[src/rtl/fwd_pkg.sv]
// Shared types and constants for the forwarding / hazard unit.
//   FWD_SEL_*  : ALU operand mux select encodings (2'b11 is never used)
//   *_tag_t    : per-stage destination/source tags tracked by fwd_hazard_unit
package fwd_pkg;

    localparam int unsigned FWD_REG_AW = 5;
    localparam int unsigned FWD_CNT_W  = 32;

    localparam logic [1:0] FWD_SEL_RF    = 2'b00;
    localparam logic [1:0] FWD_SEL_EXMEM = 2'b01;
    localparam logic [1:0] FWD_SEL_MEMWB = 2'b10;

    typedef logic [FWD_REG_AW-1:0] reg_idx_t;

    typedef struct packed {
        reg_idx_t rs;
        reg_idx_t rt;
        reg_idx_t rd;
        logic     wr;
        logic     ld;
        logic     v;
    } ex_tag_t;

    typedef struct packed {
        reg_idx_t rd;
        logic     wr;
        logic     ld;
    } mem_tag_t;

    typedef struct packed {
        reg_idx_t rd;
        logic     wr;
    } wb_tag_t;

    // A stage can supply a source operand if it writes a nonzero register equal to it.
    function automatic logic tag_hit(input reg_idx_t rd, input logic wr, input reg_idx_t src);
        return wr && (rd != '0) && (rd == src);
    endfunction

endpackage

[src/rtl/fwd_sel_cmp.sv]
// Operand forwarding select for one ALU source.
//   src_i      : source register index of the instruction in EX
//   ex_v_i     : EX holds a real instruction (bubble -> register file)
//   mem_rd_i/mem_wr_i, wb_rd_i/wb_wr_i : destination tags of MEM and WB
//   sel_c_o    : combinational 2-bit mux select (never 2'b11)
module fwd_sel_cmp
    import fwd_pkg::*;
(
    input  reg_idx_t   src_i,
    input  logic       ex_v_i,
    input  reg_idx_t   mem_rd_i,
    input  logic       mem_wr_i,
    input  reg_idx_t   wb_rd_i,
    input  logic       wb_wr_i,
    output logic [1:0] sel_c_o
);

    // MEM is checked first: it holds the younger result.
    always_comb begin
        sel_c_o = FWD_SEL_RF;
        if (ex_v_i) begin
            if (tag_hit(mem_rd_i, mem_wr_i, src_i)) begin
                sel_c_o = FWD_SEL_EXMEM;
            end else if (tag_hit(wb_rd_i, wb_wr_i, src_i)) begin
                sel_c_o = FWD_SEL_MEMWB;
            end
        end
    end

endmodule

[src/rtl/fwd_hazard_unit.sv]
// Forwarding and load-use hazard unit, placed between ID and the EX operand muxes.
// Tracks EX/MEM/WB destination tags fed from decode and produces:
//   fwd_a_sel, fwd_b_sel : operand mux selects for the instruction in EX (combinational)
//   stall                : load-use stall request (combinational from ID + EX tag)
//   fwd_cnt, stall_cnt   : saturating event counters, present only with `FWD_PERF_EN
// Inputs: clk, rst_n (async active-low), id_valid, id_rs, id_rt, id_wr_reg,
//         id_reg_write, id_mem_read, flush.
// Build option: define FWD_PERF_EN to add the performance counters.
module fwd_hazard_unit
    import fwd_pkg::*;
#(
    parameter int unsigned REG_AW = FWD_REG_AW
`ifdef FWD_PERF_EN
    ,
    parameter int unsigned CNT_W  = FWD_CNT_W
`endif
) (
    input  logic              clk,
    input  logic              rst_n,
    input  logic              id_valid,
    input  logic [REG_AW-1:0] id_rs,
    input  logic [REG_AW-1:0] id_rt,
    input  logic [REG_AW-1:0] id_wr_reg,
    input  logic              id_reg_write,
    input  logic              id_mem_read,
    input  logic              flush,
    output logic [1:0]        fwd_a_sel,
    output logic [1:0]        fwd_b_sel,
`ifdef FWD_PERF_EN
    output logic [CNT_W-1:0]  fwd_cnt,
    output logic [CNT_W-1:0]  stall_cnt,
`endif
    output logic              stall
);

    ex_tag_t  ex_q,  ex_d;
    mem_tag_t mem_q, mem_d;
    wb_tag_t  wb_q,  wb_d;

    logic     stall_c;
    reg_idx_t id_rs_t;
    reg_idx_t id_rt_t;
    reg_idx_t id_rd_t;

    assign id_rs_t = reg_idx_t'(id_rs);
    assign id_rt_t = reg_idx_t'(id_rt);
    assign id_rd_t = reg_idx_t'(id_wr_reg);

    // Load in EX whose result is needed by the instruction in ID; flush wins.
    always_comb begin
        stall_c = id_valid && !flush && ex_q.ld && ex_q.wr && (ex_q.rd != '0)
                  && ((ex_q.rd == id_rs_t) || (ex_q.rd == id_rt_t));
    end

    assign stall = stall_c;

    // Next-state tags: EX gets a bubble on flush, stall or empty decode.
    always_comb begin
        ex_d = '0;
        if (id_valid && !flush && !stall_c) begin
            ex_d.rs = id_rs_t;
            ex_d.rt = id_rt_t;
            ex_d.rd = id_rd_t;
            ex_d.wr = id_reg_write;
            ex_d.ld = id_mem_read;
            ex_d.v  = 1'b1;
        end
        mem_d.rd = ex_q.rd;
        mem_d.wr = ex_q.wr;
        mem_d.ld = ex_q.ld;
        wb_d.rd  = mem_q.rd;
        wb_d.wr  = mem_q.wr;
    end

    // Stage tag registers.
    always_ff @(posedge clk or negedge rst_n) begin
        if (!rst_n) begin
            ex_q  <= '0;
            mem_q <= '0;
            wb_q  <= '0;
        end else begin
            ex_q  <= ex_d;
            mem_q <= mem_d;
            wb_q  <= wb_d;
        end
    end

    // The MEM load flag is tracked for completeness; WB resolves load data by forwarding.
    logic unused_mem_ld;
    assign unused_mem_ld = mem_q.ld;

    fwd_sel_cmp u_sel_a (
        .src_i    (ex_q.rs),
        .ex_v_i   (ex_q.v),
        .mem_rd_i (mem_q.rd),
        .mem_wr_i (mem_q.wr),
        .wb_rd_i  (wb_q.rd),
        .wb_wr_i  (wb_q.wr),
        .sel_c_o  (fwd_a_sel)
    );

    fwd_sel_cmp u_sel_b (
        .src_i    (ex_q.rt),
        .ex_v_i   (ex_q.v),
        .mem_rd_i (mem_q.rd),
        .mem_wr_i (mem_q.wr),
        .wb_rd_i  (wb_q.rd),
        .wb_wr_i  (wb_q.wr),
        .sel_c_o  (fwd_b_sel)
    );

`ifdef FWD_PERF_EN
    logic [CNT_W-1:0] fwd_cnt_q,   fwd_cnt_d;
    logic [CNT_W-1:0] stall_cnt_q, stall_cnt_d;

    // Saturating event counters.
    always_comb begin
        fwd_cnt_d   = fwd_cnt_q;
        stall_cnt_d = stall_cnt_q;
        if (((fwd_a_sel != FWD_SEL_RF) || (fwd_b_sel != FWD_SEL_RF)) && (fwd_cnt_q != '1)) begin
            fwd_cnt_d = fwd_cnt_q + CNT_W'(1);
        end
        if (stall_c && (stall_cnt_q != '1)) begin
            stall_cnt_d = stall_cnt_q + CNT_W'(1);
        end
    end

    always_ff @(posedge clk or negedge rst_n) begin
        if (!rst_n) begin
            fwd_cnt_q   <= '0;
            stall_cnt_q <= '0;
        end else begin
            fwd_cnt_q   <= fwd_cnt_d;
            stall_cnt_q <= stall_cnt_d;
        end
    end

    assign fwd_cnt   = fwd_cnt_q;
    assign stall_cnt = stall_cnt_q;
`endif

endmodule

[config.mk]
export PLATFORM = asap7
export DESIGN_NAME = fwd_hazard_unit
export DESIGN_NICKNAME = d
export VERILOG_FILES = /design/src/rtl/fwd_pkg.sv /design/src/rtl/fwd_sel_cmp.sv /design/src/rtl/fwd_hazard_unit.sv
export SDC_FILE = /design/constraint.sdc
export NUM_CORES = 1
export LEC_CHECK = 0
export ABC_AREA = 1
export BUFFER_PORTS_ARGS = -buffer_cell BUFx2_ASAP7_75t_R
export CAP_MARGIN = 20
export CELL_PAD_IN_SITES_DETAIL_PLACEMENT = 1
export CELL_PAD_IN_SITES_GLOBAL_PLACEMENT = 1
export CORE_MARGIN = 2.5
export CORE_UTILIZATION = 25
export CORNER = WC
export DETAILED_ROUTE_END_ITERATION = 7
export GPL_TIMING_DRIVEN = 0
export PLACE_DENSITY = 0.59
export SYNTH_ARGS = -nofsm -noshare
export SYNTH_HDL_FRONTEND = slang
export SYNTH_SLANG_ARGS = --single-unit
[constraint.sdc]
# times in ps, capacitances in fF
create_clock -name clk -period 390 [get_ports clk]
set_input_delay 58.5 -clock clk [delete_from_list [all_inputs] [get_ports clk]]
set_output_delay 58.5 -clock clk [all_outputs]
set_load 2 [all_outputs]
# [Word-level counts from Yosys, hierarchy flattened]
# Cells that the tools add are included.
[classes] shift=0 n_mux=7 n_eq_ne=6 bitwise_logic=0 addsub=0 multipliers=0 div_mod_pow=0 reduce_logical=18 magnitude_cmp=0
[op_table] cell="$eq A5 B5 Y1" n=6
[op_table] cell="$mux W18" n=1
[op_table] cell="$reduce_bool A5 Y1" n=3
[op_table] cell="$logic_and A1 B1 Y1" n=12
[op_table] cell="$mux W2" n=6
[op_table] cell="$logic_not A1 Y1" n=2
[op_table] cell="$logic_or A1 B1 Y1" n=1
[word_totals] ramBits=0 reg_bits=30 latch_bits=0 n_memories=0 romBits=0

# [Logic depth before layout (Yosys ltp)]
# Gate-level depths: netlist of the first run.
[depth] word_depth=9 mapped_depth=8 depth_no_buf=6

# [Cells and area by module]
# Synthesis of the first run repeated with hierarchy kept, for this count alone.
[unflattened] hier_cells=193 hier_area_um2=29.670
[modules_own_cells] mod="fwd_hazard_unit" instances=1 cells_each=121 area_per_inst_um2=20.893
[modules_own_cells] mod="fwd_sel_cmp" instances=2 cells_each=36 area_per_inst_um2=4.389

# [Worst setup path after synthesis of the first run]
# Ideal clock, no wire load.
[synth_timing] kind="flip-flop to output port" startpoint="register ex_q[7] (netlist bit)" endpoint="output stall" path_buffers=2 t_required_ps=331.5 slack_ps=25.9 t_arrival_ps=305.6 stages_incl_launch_ff=7 path_cell_list="DFFASRHQNx1 > XNOR2x2 > NOR2x1 > NAND3x1 > AOI21x1 > BUFx6f > BUFx12f"
[synth_via] elab_chain_len=3
[synth_rtl] item="from (decl)" line="fwd_hazard_unit.sv:36" text="ex_tag_t ex_q, ex_d;"
[synth_rtl] item="from (signal assigned)" line="fwd_hazard_unit.sv:78" text="ex_q <= '0;"
[synth_rtl] item="from (signal assigned)" line="fwd_hazard_unit.sv:82" text="ex_q <= ex_d;"
[synth_rtl] item="$eq A5 B5 Y1 or $reduce_bool A5 Y1 (tied branches)" line="fwd_hazard_unit.sv:52, fwd_hazard_unit.sv:51"
[synth_rtl] item="$logic_or A1 B1 Y1 or $logic_and A1 B1 Y1 (tied branches)" line="fwd_hazard_unit.sv:52, fwd_hazard_unit.sv:51"
[synth_rtl] item="$logic_and A1 B1 Y1 (*)" line="fwd_hazard_unit.sv:52" text="&& ((ex_q.rd == id_rs_t) || (ex_q.rd == id_rt_t));"
[synth_rtl] item="to (decl)" line="fwd_hazard_unit.sv:33" text="output logic stall"
# Every way passes the cells marked *; elsewhere a longest branch is shown, timed or not.

# [Worst setup path in the final report of the first run]
[layout_timing] startpoint="register mem_q[5] (netlist bit)" endpoint="output fwd_a_sel[0]"
[layout_via] elab_chain_len=5
[layout_rtl] item="from (decl)" line="fwd_hazard_unit.sv:37" text="mem_tag_t mem_q, mem_d;"
[layout_rtl] item="from (signal assigned)" line="fwd_hazard_unit.sv:83" text="mem_q <= mem_d;"
[layout_rtl] item="$reduce_bool A5 Y1" line="fwd_pkg.sv:37" text="return wr && (rd != '0) && (rd == src);"
[layout_rtl] item="$logic_and A1 B1 Y1" line="fwd_pkg.sv:37"
[layout_rtl] item="$logic_and A1 B1 Y1 (*)" line="fwd_pkg.sv:37"
[layout_rtl] item="$mux W2 (*)" line="fwd_sel_cmp.sv:22" text="if (tag_hit(mem_rd_i, mem_wr_i, src_i)) begin"
[layout_rtl] item="$mux W2 (*)" line="fwd_sel_cmp.sv:21" text="if (ex_v_i) begin"
[layout_rtl] item="to (decl)" line="fwd_hazard_unit.sv:27" text="output logic [1:0] fwd_a_sel,"
# Marked as above.

==> impl_metrics.sql, run 1 <==
INSERT INTO impl_metrics (metric_group, metric, value, unit) VALUES
('status', 'outcome', 'complete, but fails checks', ''),
('status', 'failed_checks', 'setup timing', ''),
('worst_setup_path', 'reg2regPathDepth', '6', ''),
('clocking', 'cts-hold-fix-buffers', '0', ''),
('final_layout', 'final_cell_mix', 'INVx1_ASAP7_75t_R (30), BUFx2_ASAP7_75t_R (30), DFFASRHQNx1_ASAP7_75t_R (30), TIEHIx1_ASAP7_75t_R (30), XNOR2x2_ASAP7_75t_R (22)', ''),
('yosys', 'synth.avg_cell_area', '0.175', 'µm²'),
('power_and_ir_drop', 'power_switching_share', '0.308', ''),
('route', 'wl', '432', 'µm'),
('route', 'total_iterations_of_the_first_detailed_routing_run', '4', ''),
('final_layout', 'fillers', '534', ''),
('yosys', 'synth-seq-area-share', '0.446', ''),
('final_layout', 'final_nets', '231', ''),
('global_route', 'grt_pass1_vias', '1417', ''),
('timing', 'drv_slew', '0', ''),
('global_route', 'grt_start_max_net_pins', '31', ''),
('clocking', 'cts_max_path_buffers', '2', ''),
('worst_setup_path', 'required', '332', 'ps'),
('place', 'buffer_ports.inserted', '25', ''),
('power_and_ir_drop', 'seq_power_share', '0.390', ''),
('final_layout', 'drive_above_1_share', '0.403', ''),
('floorplanning', 'die_y', '15.1', 'µm'),
('timing', 'timing.final.crit_share', '1.14', ''),
('clocking', 'cts-buffers-inserted', '5', ''),
('floorplanning', 'initial_core_util', '0.261', ''),
('route', 'avgViaCountPerCell', '4.65', ''),
('yosys', 'post_synth_instance_area', '25.5', 'µm²'),
('worst_setup_path', 'critPathKind', 'reg -> out', ''),
('yosys', 'synth_area_leader_cell', 'DFFASRHQNx1_ASAP7_75t_R', ''),
('yosys', 'synth_top_cells_by_area', 'DFFASRHQNx1_ASAP7_75t_R (45%), XNOR2x2_ASAP7_75t_R (14%), NOR3x2_ASAP7_75t_R (9.2%), NOR3x1_ASAP7_75t_R (6.3%), INVx1_ASAP7_75t_R (5.1%)', ''),
('floorplanning', 'fp.dieArea', '228', 'µm²'),
('floorplanning', 'floorplan.core_area', '97.6', 'µm²'),
('worst_setup_path', 'crit_path_launch_type', 'flop', ''),
('clocking', 'htree_levels', '2', ''),
('timing', 'timing_worst_slew_pin_value', '200', 'ps'),
('route', 'detail_route.iter0.violations', '53', ''),
('timing', 'layout_setup_ws', '-53.3', 'ps'),
('power_and_ir_drop', 'leakage', '0.292', 'µW'),
('power_and_ir_drop', 'p_per_area', '4080', 'nW/µm²'),
('final_layout', 'num_antenna_cells', '0', ''),
('clocking', 'clock_sink_count', '30', ''),
('yosys', 'number_of_synthesized_register_bits', '30', ''),
('power_and_ir_drop', 'netSwitchingPower', '40.1', 'µW'),
('timing', 'setup_repair_after_global_routing_missed_its_margin', 'yes', ''),
('final_layout', 'multiInputGateArea', '12.3', 'µm²'),
('final_layout', 'sequential_cell_area', '11.4', 'µm²'),
('global_route', 'grt_pass1_wl', '689', 'µm'),
('place', 'dpl.hpwl', '368', 'µm'),
('power_and_ir_drop', 'power_report.internal_total', '89.7', 'µW'),
('timing', 'hold_viol', '0', ''),
('yosys', 'ys_warn_count', '1', ''),
('timing', 'timing.final.setup_violations', '5', ''),
('power_and_ir_drop', 'p_comb_frac', '0.217', ''),
('floorplanning', 'die-width', '15.1', 'µm'),
('timing', 'fmax', '2260', 'MHz'),
('global_route', 'grt_overflow_total', '0', ''),
('power_and_ir_drop', 'clock_power_share', '0.393', ''),
('min_path', 'holdPathStages', '3', ''),
('timing', 'max-slew-margin-rel', '0.375', ''),
('clocking', 'clkTransAtPathRegs', '45', 'ps'),
('route', 'route.detailed.drc', '0', ''),
('yosys', 'count_of_cell_types_in_the_netlist', '22', ''),
('route', 'vias', '1315', ''),
('power_and_ir_drop', 'worst_ir_drop_vdd', '1.00', 'mV'),
('min_path', 'hold_class', 'in -> reg', ''),
('final_layout', 'layout.core_utilization', '0.326', ''),
('job', 'number_of_max_cap_violations', '0', ''),
('worst_setup_path', 'setup.worst_path.end_class', 'output pin', ''),
('clocking', 'clock_latency_on_the_worst_skew_pair', '74', 'ps'),
('clocking', 'cts_tree', 'built', ''),
('route', 'detail_route.wl_per_cell', '1.53', 'µm'),
('worst_setup_path', 'crit_path_max_fanout', '4', '');
==> kinds of logic after synthesis <==
family	count (synthesis)	synth area share
buffers and inverters	34	0.0732
flip-flops	30	0.446
other	1	0.00172
AND/OR/NAND/NOR	47	0.272
AO/OA/AOI/OAI	4	0.0183
XOR/XNOR	30	0.189
==> cell usage after synthesis <==
| cell type | instances |
|---|---|
| AND2x2_ASAP7_75t_R | 3 |
| AND3x1_ASAP7_75t_R | 5 |
| AND4x1_ASAP7_75t_R | 3 |
| INVx1_ASAP7_75t_R | 30 |
| NOR2x2_ASAP7_75t_R | 1 |
| BUFx6f_ASAP7_75t_R | 1 |
| BUFx3_ASAP7_75t_R | 1 |
| AOI21x1_ASAP7_75t_R | 3 |
| NOR2x1_ASAP7_75t_R | 10 |
| NOR3x2_ASAP7_75t_R | 8 |
| TIEHIx1_ASAP7_75t_R | 1 |
| DFFASRHQNx1_ASAP7_75t_R | 30 |
| BUFx12f_ASAP7_75t_R | 1 |
| XOR2x2_ASAP7_75t_R | 8 |
| NAND3x1_ASAP7_75t_R | 4 |
| XNOR2x2_ASAP7_75t_R | 22 |
| NAND2x1_ASAP7_75t_R | 1 |
| INVx2_ASAP7_75t_R | 1 |
| OAI21x1_ASAP7_75t_R | 1 |
| OR3x1_ASAP7_75t_R | 1 |
| NOR3x1_ASAP7_75t_R | 10 |
| NAND2x2_ASAP7_75t_R | 1 |
==> critical path, cell delays in order (launching register included) <==
cell	delay [ps]
DFFASRHQNx1_ASAP7_75t_R	118
XNOR2x2_ASAP7_75t_R	53
AND3x1_ASAP7_75t_R	36
AND3x2_ASAP7_75t_R	45
AND2x2_ASAP7_75t_R	34
BUFx6f_ASAP7_75t_R	24
==> final timing paths <==
| kind | startpoint | endpoint | slack (ps) |
|---|---|---|---|
| min reg2reg | ex_q[2]$_DFF_PN0_ | mem_q[1]$_DFF_PN0_ | 81 |
| max reg2reg | ex_q[7]$_DFF_PN0_ | ex_q[17]$_DFF_PN0_ | 24 |
| min in group asynchronous | rst_n | ex_q[5]$_DFF_PN0_ | 10 |
| max | mem_q[5]$_DFF_PN0_ | fwd_a_sel[0] | -53 |
| max in group asynchronous | rst_n | wb_q[0]$_DFF_PN0_ | 327 |
| min | id_reg_write | ex_q[2]$_DFF_PN0_ | 10 |
==> area by class of cell <==
type | instances | area share
multi-input cells | 81 | 0.386
repair buffers | 30 | 0.0787
well taps | 72 | 0.0659
inverters | 31 | 0.0430
tie cells | 30 | 0.0412
clock buffers | 8 | 0.0256
flip-flops and latches | 30 | 0.357
plain buffers | 1 | 0.00275
==> power groups by stage <==
stage	combinational, µW	sequential (µW)	clock, µW
5_1_grt	29.9	51.0	55.0
2_1_floorplan	21.7	51.8	0
3_5_place_dp	27.8	52.3	0
3_3_place_gp	27.6	52.3	0
6_report	28.2	50.7	51.2
4_1_cts	28.3	50.8	52.2
==> through the flow <==
step	power, µW	hold WS, ps	instances	setup slack, ps
after floorplan	73.5	30.3	175	25.9
after global placement	79.8	85.1	272	-34.4
after detailed placement	80.1	84.4	272	-35.5
after CTS	131	8.29	283	-59.8
after global routing	136	3.48	283	-71.6
final	130	9.55	283	-53.3
==> state kept, by name (all words and copies together) (netlist names) <==
register,flops
ex_q,18
mem_q,6
wb_q,6
==> per-layer routing <==
layer,wire length (µm),vias up,track usage
M1,-,530,-
M2,146,731,0.0402
M3,210,41,0.0489
M4,53,13,0.0225
M5,22,0,0.0110
M6,0,0,0
M7,0,-,0
==> repair_timing <==
item | in CTS | in global routing
pin swaps | 4 | 11
endpoints found under the setup margin | 5 | 23
setup buffers | 4 | 1
resized for setup | 15 | 2
Power figures use the tool's default switching activity.
==> run 2: changes to the inputs <==
--- a/config.mk
+++ b/config.mk
@@ -5,7 +5,6 @@
 export SDC_FILE = /design/constraint.sdc
 export NUM_CORES = 1
 export LEC_CHECK = 0
-export ABC_AREA = 1
 export BUFFER_PORTS_ARGS = -buffer_cell BUFx2_ASAP7_75t_R
 export CAP_MARGIN = 20
 export CELL_PAD_IN_SITES_DETAIL_PLACEMENT = 1
@@ -14,7 +13,6 @@
 export CORE_UTILIZATION = 25
 export CORNER = WC
 export DETAILED_ROUTE_END_ITERATION = 7
-export GPL_TIMING_DRIVEN = 0
 export PLACE_DENSITY = 0.59
 export SYNTH_ARGS = -nofsm -noshare
 export SYNTH_HDL_FRONTEND = slang
==> constraint.sdc (replaced) <==
# times in ps, capacitances in fF
create_clock -name clk -period 450 [get_ports clk]
set_input_delay 67.5 -clock clk [delete_from_list [all_inputs] [get_ports clk]]
set_output_delay 67.5 -clock clk [all_outputs]
set_load 2 [all_outputs]
==> impl_metrics.sql, run 2 <==
INSERT INTO impl_metrics (metric_group, metric, value, unit) VALUES
('status', 'outcome', 'complete, but fails checks', ''),
('status', 'failed_checks', 'setup timing', ''),
('timing', 'tns', '-131', 'ps'),
('worst_setup_path', 'crit_path_max_fanout', '4', ''),
('final_layout', 'final_cell_mix', 'BUFx2_ASAP7_75t_R (32), DFFASRHQNx1_ASAP7_75t_R (30), TIEHIx1_ASAP7_75t_R (30), XNOR2x2_ASAP7_75t_R (20), INVx1_ASAP7_75t_R (13)', ''),
('floorplanning', 'die-width', '14.2', 'µm'),
('timing', 'timing.final.crit_share', '1.08', ''),
('yosys', 'yosysTopAreaCellShare', '0.538', ''),
('timing', 'hold_viol', '0', ''),
('place', 'dpl.hpwl', '326', 'µm'),
('route', 'route.detailed.drc', '0', ''),
('yosys', 'combinational_family_with_the_most_area_after_synthesis', 'XOR/XNOR gates', ''),
('worst_setup_path', 'crit_path_launch_type', 'flop', ''),
('final_layout', 'drive_above_1_share', '0.443', ''),
('route', 'detail_route.wl_per_cell', '1.58', 'µm'),
('worst_setup_path', 'cpPeakStageDelay', '119', 'ps'),
('worst_setup_path', 'slowest_stage', 'DFFASRHQNx1_ASAP7_75t_R', ''),
('min_path', 'hold_class', 'in -> reg', ''),
('final_layout', 'registers.top_by_ff_count', 'ex_q', ''),
('worst_setup_path', 'cp_top_delay_family', 'simple AND/OR/NAND/NOR gates', ''),
('global_route', 'grt_pass1_vias', '1227', ''),
('yosys', 'number_of_synthesized_register_bits', '30', ''),
('route', 'detail_route.iter0.violations', '30', ''),
('clocking', 'clock_latency_on_the_worst_skew_pair', '73', 'ps'),
('final_layout', 'fillers', '453', ''),
('global_route', 'grt_overflow_total', '0', ''),
('yosys', 'synth-compound-area-share', '0.0165', ''),
('worst_setup_path', 'timing.critical_path.arrival', '418', 'ps'),
('route', 'drtAntennaViolNets', '0', ''),
('place', 'post-place-cells', '234', ''),
('yosys', 'synth_top_cells_by_area', 'DFFASRHQNx1_ASAP7_75t_R (54%), XNOR2x2_ASAP7_75t_R (15%), XOR2x2_ASAP7_75t_R (7.6%), AND3x2_ASAP7_75t_R (3.9%), AND3x1_ASAP7_75t_R (3.7%)', ''),
('final_layout', 'layout_commonest_cell', 'BUFx2_ASAP7_75t_R', ''),
('clocking', 'clock_root_cell', 'BUFx2_ASAP7_75t_R', ''),
('final_layout', 'multiInputGateArea', '8.63', 'µm²'),
('timing', 'max-slew-margin-rel', '0.377', ''),
('yosys', 'synth.avg_cell_area', '0.182', 'µm²'),
('final_layout', 'largest_reg_flops', '18', ''),
('clocking', 'cts-hold-fix-buffers', '0', ''),
('yosys', 'synth_fa_ha_area_frac', '0', ''),
('place', 'post-place-ws', '37.2', 'ps'),
('floorplanning', 'initial_core_util', '0.260', ''),
('timing', 'drv_slew', '0', ''),
('power_and_ir_drop', 'leakage', '0.244', 'µW'),
('yosys', 'count_of_cell_types_in_the_netlist', '20', ''),
('yosys', 'ys_warn_count', '1', ''),
('floorplanning', 'num_io_pins', '26', ''),
('timing', 'timing_worst_slew_pin_value', '199', 'ps'),
('final_layout', 'num_antenna_cells', '0', ''),
('power_and_ir_drop', 'worst_ir_drop_vdd', '0.902', 'mV'),
('final_layout', 'sequential_cell_area', '11.4', 'µm²'),
('place', 'gp_routability_congestion', '0.556', ''),
('route', 'wl', '393', 'µm'),
('final_layout', 'final_nets', '203', ''),
('final_layout', 'synthToLayoutAreaGrowth', '28.8', '%'),
('timing', 'layout_setup_ws', '-35.9', 'ps'),
('clocking', 'clock_sink_count', '30', ''),
('global_route', 'grt_usage', '0.0254', ''),
('clocking', 'cts_max_path_buffers', '2', ''),
('timing', 'timing.final.setup_violations', '5', ''),
('global_route', 'grt_pass1_wl', '627', 'µm'),
('yosys', 'most_numerous_cell_in_the_yosys_netlist', 'DFFASRHQNx1_ASAP7_75t_R', ''),
('clocking', 'cts_tree', 'built', ''),
('timing', 'clock_skew', '5.83', 'ps'),
('floorplanning', 'floorplan.core_area', '81.3', 'µm²'),
('yosys', 'synth-seq-area-share', '0.538', ''),
('route', 'vias', '1188', ''),
('floorplanning', 'placement_rows', '33', ''),
('route', 'total_iterations_of_the_first_detailed_routing_run', '2', ''),
('floorplanning', 'fp.dieArea', '202', 'µm²'),
('worst_setup_path', 'required', '383', 'ps'),
('clocking', 'cts-buffers-inserted', '5', ''),
('worst_setup_path', 'setup.worst_path.end_class', 'output pin', ''),
('yosys', 'yosys_most_used_dff', 'DFFASRHQNx1_ASAP7_75t_R', ''),
('yosys', 'post_synth_xor_area_fraction', '0.227', ''),
('job', 'number_of_max_cap_violations', '0', ''),
('worst_setup_path', 'critPathKind', 'reg -> out', ''),
('yosys', 'synthArstFlopShare', '1.00', ''),
('yosys', 'synth_area_leader_cell', 'DFFASRHQNx1_ASAP7_75t_R', ''),
('power_and_ir_drop', 'p_per_area', '3890', 'nW/µm²'),
('yosys', 'netlist_instances', '116', ''),
('worst_setup_path', 'critical_path_buf_inv_count', '1', ''),
('place', 'buffer_ports.inserted', '25', ''),
('timing', 'fmax', '2060', 'MHz'),
('floorplanning', 'die_y', '14.2', 'µm'),
('clocking', 'htree_levels', '2', ''),
('timing', 'setup_repair_after_global_routing_missed_its_margin', 'yes', ''),
('route', 'avgViaCountPerCell', '4.77', ''),
('final_layout', 'layout.core_utilization', '0.335', ''),
('worst_setup_path', 'path_cells', 'XOR2x2 -> OR3x1 -> OR4x1 -> AND4x1 -> BUFx3', ''),
('final_layout', 'largest_registers', 'ex_q: 18 flops, mem_q: 6 flops, wb_q: 6 flops', ''),
('yosys', 'yosys-top-cells-count', 'DFFASRHQNx1_ASAP7_75t_R (30), XNOR2x2_ASAP7_75t_R (20), INVx1_ASAP7_75t_R (13), XOR2x2_ASAP7_75t_R (10), AND3x1_ASAP7_75t_R (9)', ''),
('yosys', 'post_synth_instance_area', '21.2', 'µm²'),
('timing', 'timing.final.crit_period', '486', 'ps'),
('yosys', 'synthSimpleGateAreaFrac', '0.164', ''),
('clocking', 'clkTransAtPathRegs', '43', 'ps'),
('global_route', 'grt_start_max_net_pins', '31', ''),
('final_layout', 'fin_cells', '249', '');
==> run 2: logic make-up after synthesis <==
kind of cell	Yosys count
AO/OA/AOI/OAI	3
XOR/XNOR	30
buffers and inverters	17
flip-flops	30
other	1
AND/OR/NAND/NOR	35
==> run 2: repair_timing <==
item,4_1_cts,5_1_grt
endpoints found under the hold margin,0,0
cloned,0,0
gates resized for setup,6,0
pin swaps,11,4
setup buffers,6,1
endpoints found under the setup margin,5,5
==> run 2: power breakdown <==
group	switching [µW]	internal, µW	leakage [µW]
logic	7.13	11.0	0.171
clock network	20.1	23.6	0.0132
registers	2.39	41.5	0.0595
==> run 2: final timing paths <==
kind / startpoint / end / slack, ps / depth (start not counted)
min: id_wr_reg[0] / ex_q[3]$_DFF_PN0_ / 10 / 2
min reg2reg: mem_q[1]$_DFF_PN0_ / wb_q[0]$_DFF_PN0_ / 73 / 1
min in group asynchronous: rst_n / ex_q[3]$_DFF_PN0_ / 20 / 1
max: mem_q[2]$_DFF_PN0_ / fwd_b_sel[1] / -36 / 5
max reg2reg: ex_q[7]$_DFF_PN0_ / ex_q[10]$_DFF_PN0_ / 52 / 5
max in group asynchronous: rst_n / ex_q[2]$_DFF_PN0_ / 378 / 1
==> run 2: cell type report <==
| class | instances | share of cell area |
|---|---|---|
| clock buffers | 8 | 0.0300 |
| inverters | 14 | 0.0230 |
| multi-input cells | 68 | 0.317 |
| tie cells | 30 | 0.0482 |
| flip-flops and latches | 30 | 0.417 |
| repair buffers | 33 | 0.0942 |
| well taps | 66 | 0.0706 |
==> run 2: routing by layer <==
| metal | share of wire | vias up | wire length [µm] | track usage |
|---|---|---|---|---|
| M2 | 0.37 | 644 | 145 | 0.0463 |
| M6 | 0 | 0 | 0 | 0 |
| M4 | 0.17 | 7 | 66 | 0.0270 |
| M1 | - | 482 | - | - |
| M7 | 0 | - | 0 | 0 |
| M3 | 0.44 | 55 | 171 | 0.0455 |
| M5 | 0.023 | 0 | 9 | 0.00729 |
==> run 2: per-stage QoR <==
stage | area [µm²] | hold slack [ps] | total power (µW)
after global placement | 25.8 | 81.4 | 62.9
final | 27.3 | 9.56 | 106
after floorplan | 22.4 | 39.3 | 57.6
after global routing | 27.3 | 1.15 | 110
after CTS | 27.2 | 6.41 | 107
after detailed placement | 25.8 | 81.8 | 62.9
==> run 3: changes to the inputs <==
--- a/config.mk
+++ b/config.mk
@@ -9,9 +9,11 @@
 export CAP_MARGIN = 20
 export CELL_PAD_IN_SITES_DETAIL_PLACEMENT = 1
 export CELL_PAD_IN_SITES_GLOBAL_PLACEMENT = 1
+export CORE_ASPECT_RATIO = 0.9
 export CORE_MARGIN = 2.5
 export CORE_UTILIZATION = 25
 export CORNER = WC
+export CTS_BUF_LIST = BUFx16f_ASAP7_75t_R
 export DETAILED_ROUTE_END_ITERATION = 7
 export PLACE_DENSITY = 0.59
 export SYNTH_ARGS = -nofsm -noshare
==> impl_metrics.sql, run 3 (synthesis results as in run 2) <==
INSERT INTO impl_metrics (metric_group, metric, value, unit) VALUES
('floorplanning', 'die_y', '13.7', 'µm'),
('min_path', 'min_from', 'id_wr_reg[4]', ''),
('route', 'drtAntennaViolNets', '0', ''),
('worst_setup_path', 'setup.worst_path.end_class', 'output pin', ''),
('power_and_ir_drop', 'netSwitchingPower', '35.9', 'µW'),
('final_layout', 'num_antenna_cells', '0', ''),
('timing', 'tns', '-1.86', 'ps'),
('worst_setup_path', 'slowest_stage', 'DFFASRHQNx1_ASAP7_75t_R', ''),
('worst_setup_path', 'cp_top_delay_family', 'simple AND/OR/NAND/NOR gates', ''),
('place', 'gp_routability_congestion', '0.494', ''),
('timing', 'hold_viol', '0', ''),
('route', 'avgViaCountPerCell', '4.85', ''),
('power_and_ir_drop', 'leakage', '0.269', 'µW'),
('timing', 'setup_repair_after_global_routing_missed_its_margin', 'yes', ''),
('power_and_ir_drop', 'p_comb_frac', '0.122', ''),
('final_layout', 'largest_registers', 'ex_q: 18 flops, mem_q: 6 flops, wb_q: 6 flops', ''),
('timing', 'timing_worst_slew_pin_value', '201', 'ps'),
('worst_setup_path', 'timing.critical_path.arrival', '384', 'ps'),
('floorplanning', 'fp.dieArea', '202', 'µm²'),
('clocking', 'clock_root_cell', 'BUFx16f_ASAP7_75t_R', ''),
('timing', 'drv_slew', '0', ''),
('route', 'wl', '406', 'µm'),
('power_and_ir_drop', 'seq_power_share', '0.297', ''),
('timing', 'timing.final.crit_share', '1.00', ''),
('power_and_ir_drop', 'p_per_area', '5330', 'nW/µm²'),
('global_route', 'grt_usage', '0.0253', ''),
('final_layout', 'drive_above_1_share', '0.440', ''),
('place', 'buffer_ports.inserted', '25', ''),
('power_and_ir_drop', 'power_switching_share', '0.239', ''),
('global_route', 'grt_overflow_total', '0', ''),
('clocking', 'htree_levels', '2', ''),
('global_route', 'grt_pass1_vias', '1255', ''),
('power_and_ir_drop', 'clock_power_share', '0.581', ''),
('final_layout', 'largest_reg_flops', '18', ''),
('worst_setup_path', 'crit_path_max_fanout', '4', ''),
('timing', 'clock_skew', '2.42', 'ps'),
('power_and_ir_drop', 'worst_ir_drop_vdd', '1.78', 'mV'),
('timing', 'timing.final.crit_period', '452', 'ps'),
('timing', 'timing.final.setup_violations', '2', ''),
('floorplanning', 'num_io_pins', '26', ''),
('floorplanning', 'placement_rows', '31', ''),
('clocking', 'cts_tree', 'built', ''),
('route', 'detail_route.iter0.violations', '26', ''),
('worst_setup_path', 'critPathKind', 'reg -> out', ''),
('clocking', 'cts_max_path_buffers', '2', ''),
('clocking', 'clkTransAtPathRegs', '13', 'ps'),
('timing', 'fmax', '2210', 'MHz'),
('route', 'detail_route.wl_per_cell', '1.65', 'µm'),
('worst_setup_path', 'required', '383', 'ps'),
('clocking', 'clock_sink_count', '30', ''),
('worst_setup_path', 'path_cells', 'XOR2x2 -> OR3x1 -> OR4x1 -> AND4x1 -> BUFx3', ''),
('final_layout', 'final_cell_mix', 'DFFASRHQNx1_ASAP7_75t_R (30), TIEHIx1_ASAP7_75t_R (30), BUFx2_ASAP7_75t_R (27), XNOR2x2_ASAP7_75t_R (20), INVx1_ASAP7_75t_R (14)', ''),
('worst_setup_path', 'crit_path_launch_type', 'flop', ''),
('global_route', 'grt_start_max_net_pins', '31', ''),
('worst_setup_path', 'worst_r2r_startpoint', 'ex_q[6]$_DFF_PN0_', ''),
('status', 'outcome', 'complete, but fails checks', ''),
('status', 'failed_checks', 'setup timing', ''),
('power_and_ir_drop', 'finalPower', '150', 'µW'),
('floorplanning', 'die-width', '14.7', 'µm'),
('timing', 'layout_setup_ws', '-1.52', 'ps'),
('global_route', 'grt_pass1_wl', '630', 'µm'),
('route', 'vias', '1193', ''),
('final_layout', 'registers.top_by_ff_count', 'ex_q', ''),
('floorplanning', 'floorplan.core_area', '80.5', 'µm²'),
('timing', 'max-slew-margin-rel', '0.371', ''),
('final_layout', 'fillers', '458', ''),
('worst_setup_path', 'cpPeakStageDelay', '111', 'ps'),
('final_layout', 'final_nets', '204', ''),
('clocking', 'clock_latency_on_the_worst_skew_pair', '54', 'ps'),
('clocking', 'cts-buffers-inserted', '5', ''),
('power_and_ir_drop', 'power_report.internal_total', '114', 'µW'),
('job', 'number_of_max_cap_violations', '0', ''),
('route', 'route.detailed.drc', '0', ''),
('worst_setup_path', 'critical_path_buf_inv_count', '1', ''),
('worst_setup_path', 'critical_path_startpoint', 'mem_q[2]$_DFF_PN0_', ''),
('min_path', 'hold_class', 'in -> reg', ''),
('final_layout', 'synthToLayoutAreaGrowth', '33.1', '%'),
('route', 'total_iterations_of_the_first_detailed_routing_run', '3', ''),
('floorplanning', 'initial_core_util', '0.263', ''),
('place', 'dpl.hpwl', '342', 'µm');
run 3: path summary, 6_finish.rpt:
kind                                 endpoint  slack (ps)  cells after the start
setup / recovery                 fwd_a_sel[1]          -2                      5
hold / removal              ex_q[7]$_DFF_PN0_          37                      2
hold reg to reg             wb_q[0]$_DFF_PN0_          79                      1
setup reg to reg           ex_q[14]$_DFF_PN0_          56                      5
min in group asynchronous   ex_q[1]$_DFF_PN0_          50                      1
max in group asynchronous   ex_q[7]$_DFF_PN0_         355                      1
run 3: area by class of cell:
| type | instances | area [µm²] | area share |
|---|---|---|---|
| clock buffer | 5 | 1.60 | 0.0570 |
| clock inverter | 3 | 0.160 | 0.00570 |
| inverter | 14 | 0.627 | 0.0223 |
| multi-input combinational | 68 | 8.63 | 0.307 |
| sequential | 30 | 11.4 | 0.404 |
| tap | 62 | 1.81 | 0.0642 |
| tie | 30 | 1.31 | 0.0466 |
| timing repair buffer | 34 | 2.64 | 0.0937 |
run 3: worst reg2reg max path, delay by kind of cell (launching register included):
| family | cells | stage delay (ps) |
|---|---|---|
| buf+inv | 1 | 61 |
| xor+xnor | 1 | 65 |
| simple gates | 2 | 115 |
| compound gates | 1 | 40 |
| flops | 1 | 104 |
run 3: metrics by stage:
stage / utilization / worst slack [ps] / std cells / area (µm²) / hold WS (ps)
final: 0.350 / -1.52 / 246 / 28.2 / 36.8
after detailed placement: 0.320 / 44.1 / 231 / 25.7 / 81.8
after floorplan: - / 43.5 / 145 / 22.4 / 39.3
after global routing: 0.350 / -15.6 / 246 / 28.2 / 35.1
after CTS: 0.346 / -6.35 / 243 / 27.8 / 35.9
after global placement: 0.320 / 42.2 / 231 / 25.7 / 81.1
run 3: power by group through the flow:
stage | Combinational (µW) | Sequential [µW] | Clock [µW]
after detailed placement | 17.6 | 45.4 | 0
after CTS | 18.1 | 44.7 | 88.1
after floorplan | 12.7 | 44.9 | 0
final | 18.3 | 44.6 | 87.2
after global routing | 19.4 | 44.8 | 90.6
after global placement | 17.5 | 45.4 | 0
run 3: per-layer routing:
layer	global-route usage	wire, µm
M2	0.0447	149
M4	0.0296	68
M6	0	0
M7	0	0
M3	0.0464	181
M5	0.00490	6
run 3: repair_timing:
action | 4_1_cts | 5_1_grt
setup buffers | 4 | 3
endpoints found under the setup margin | 4 | 5
hold buffers | 0 | 0
pin swaps | 6 | 4
gates resized for setup | 1 | 5
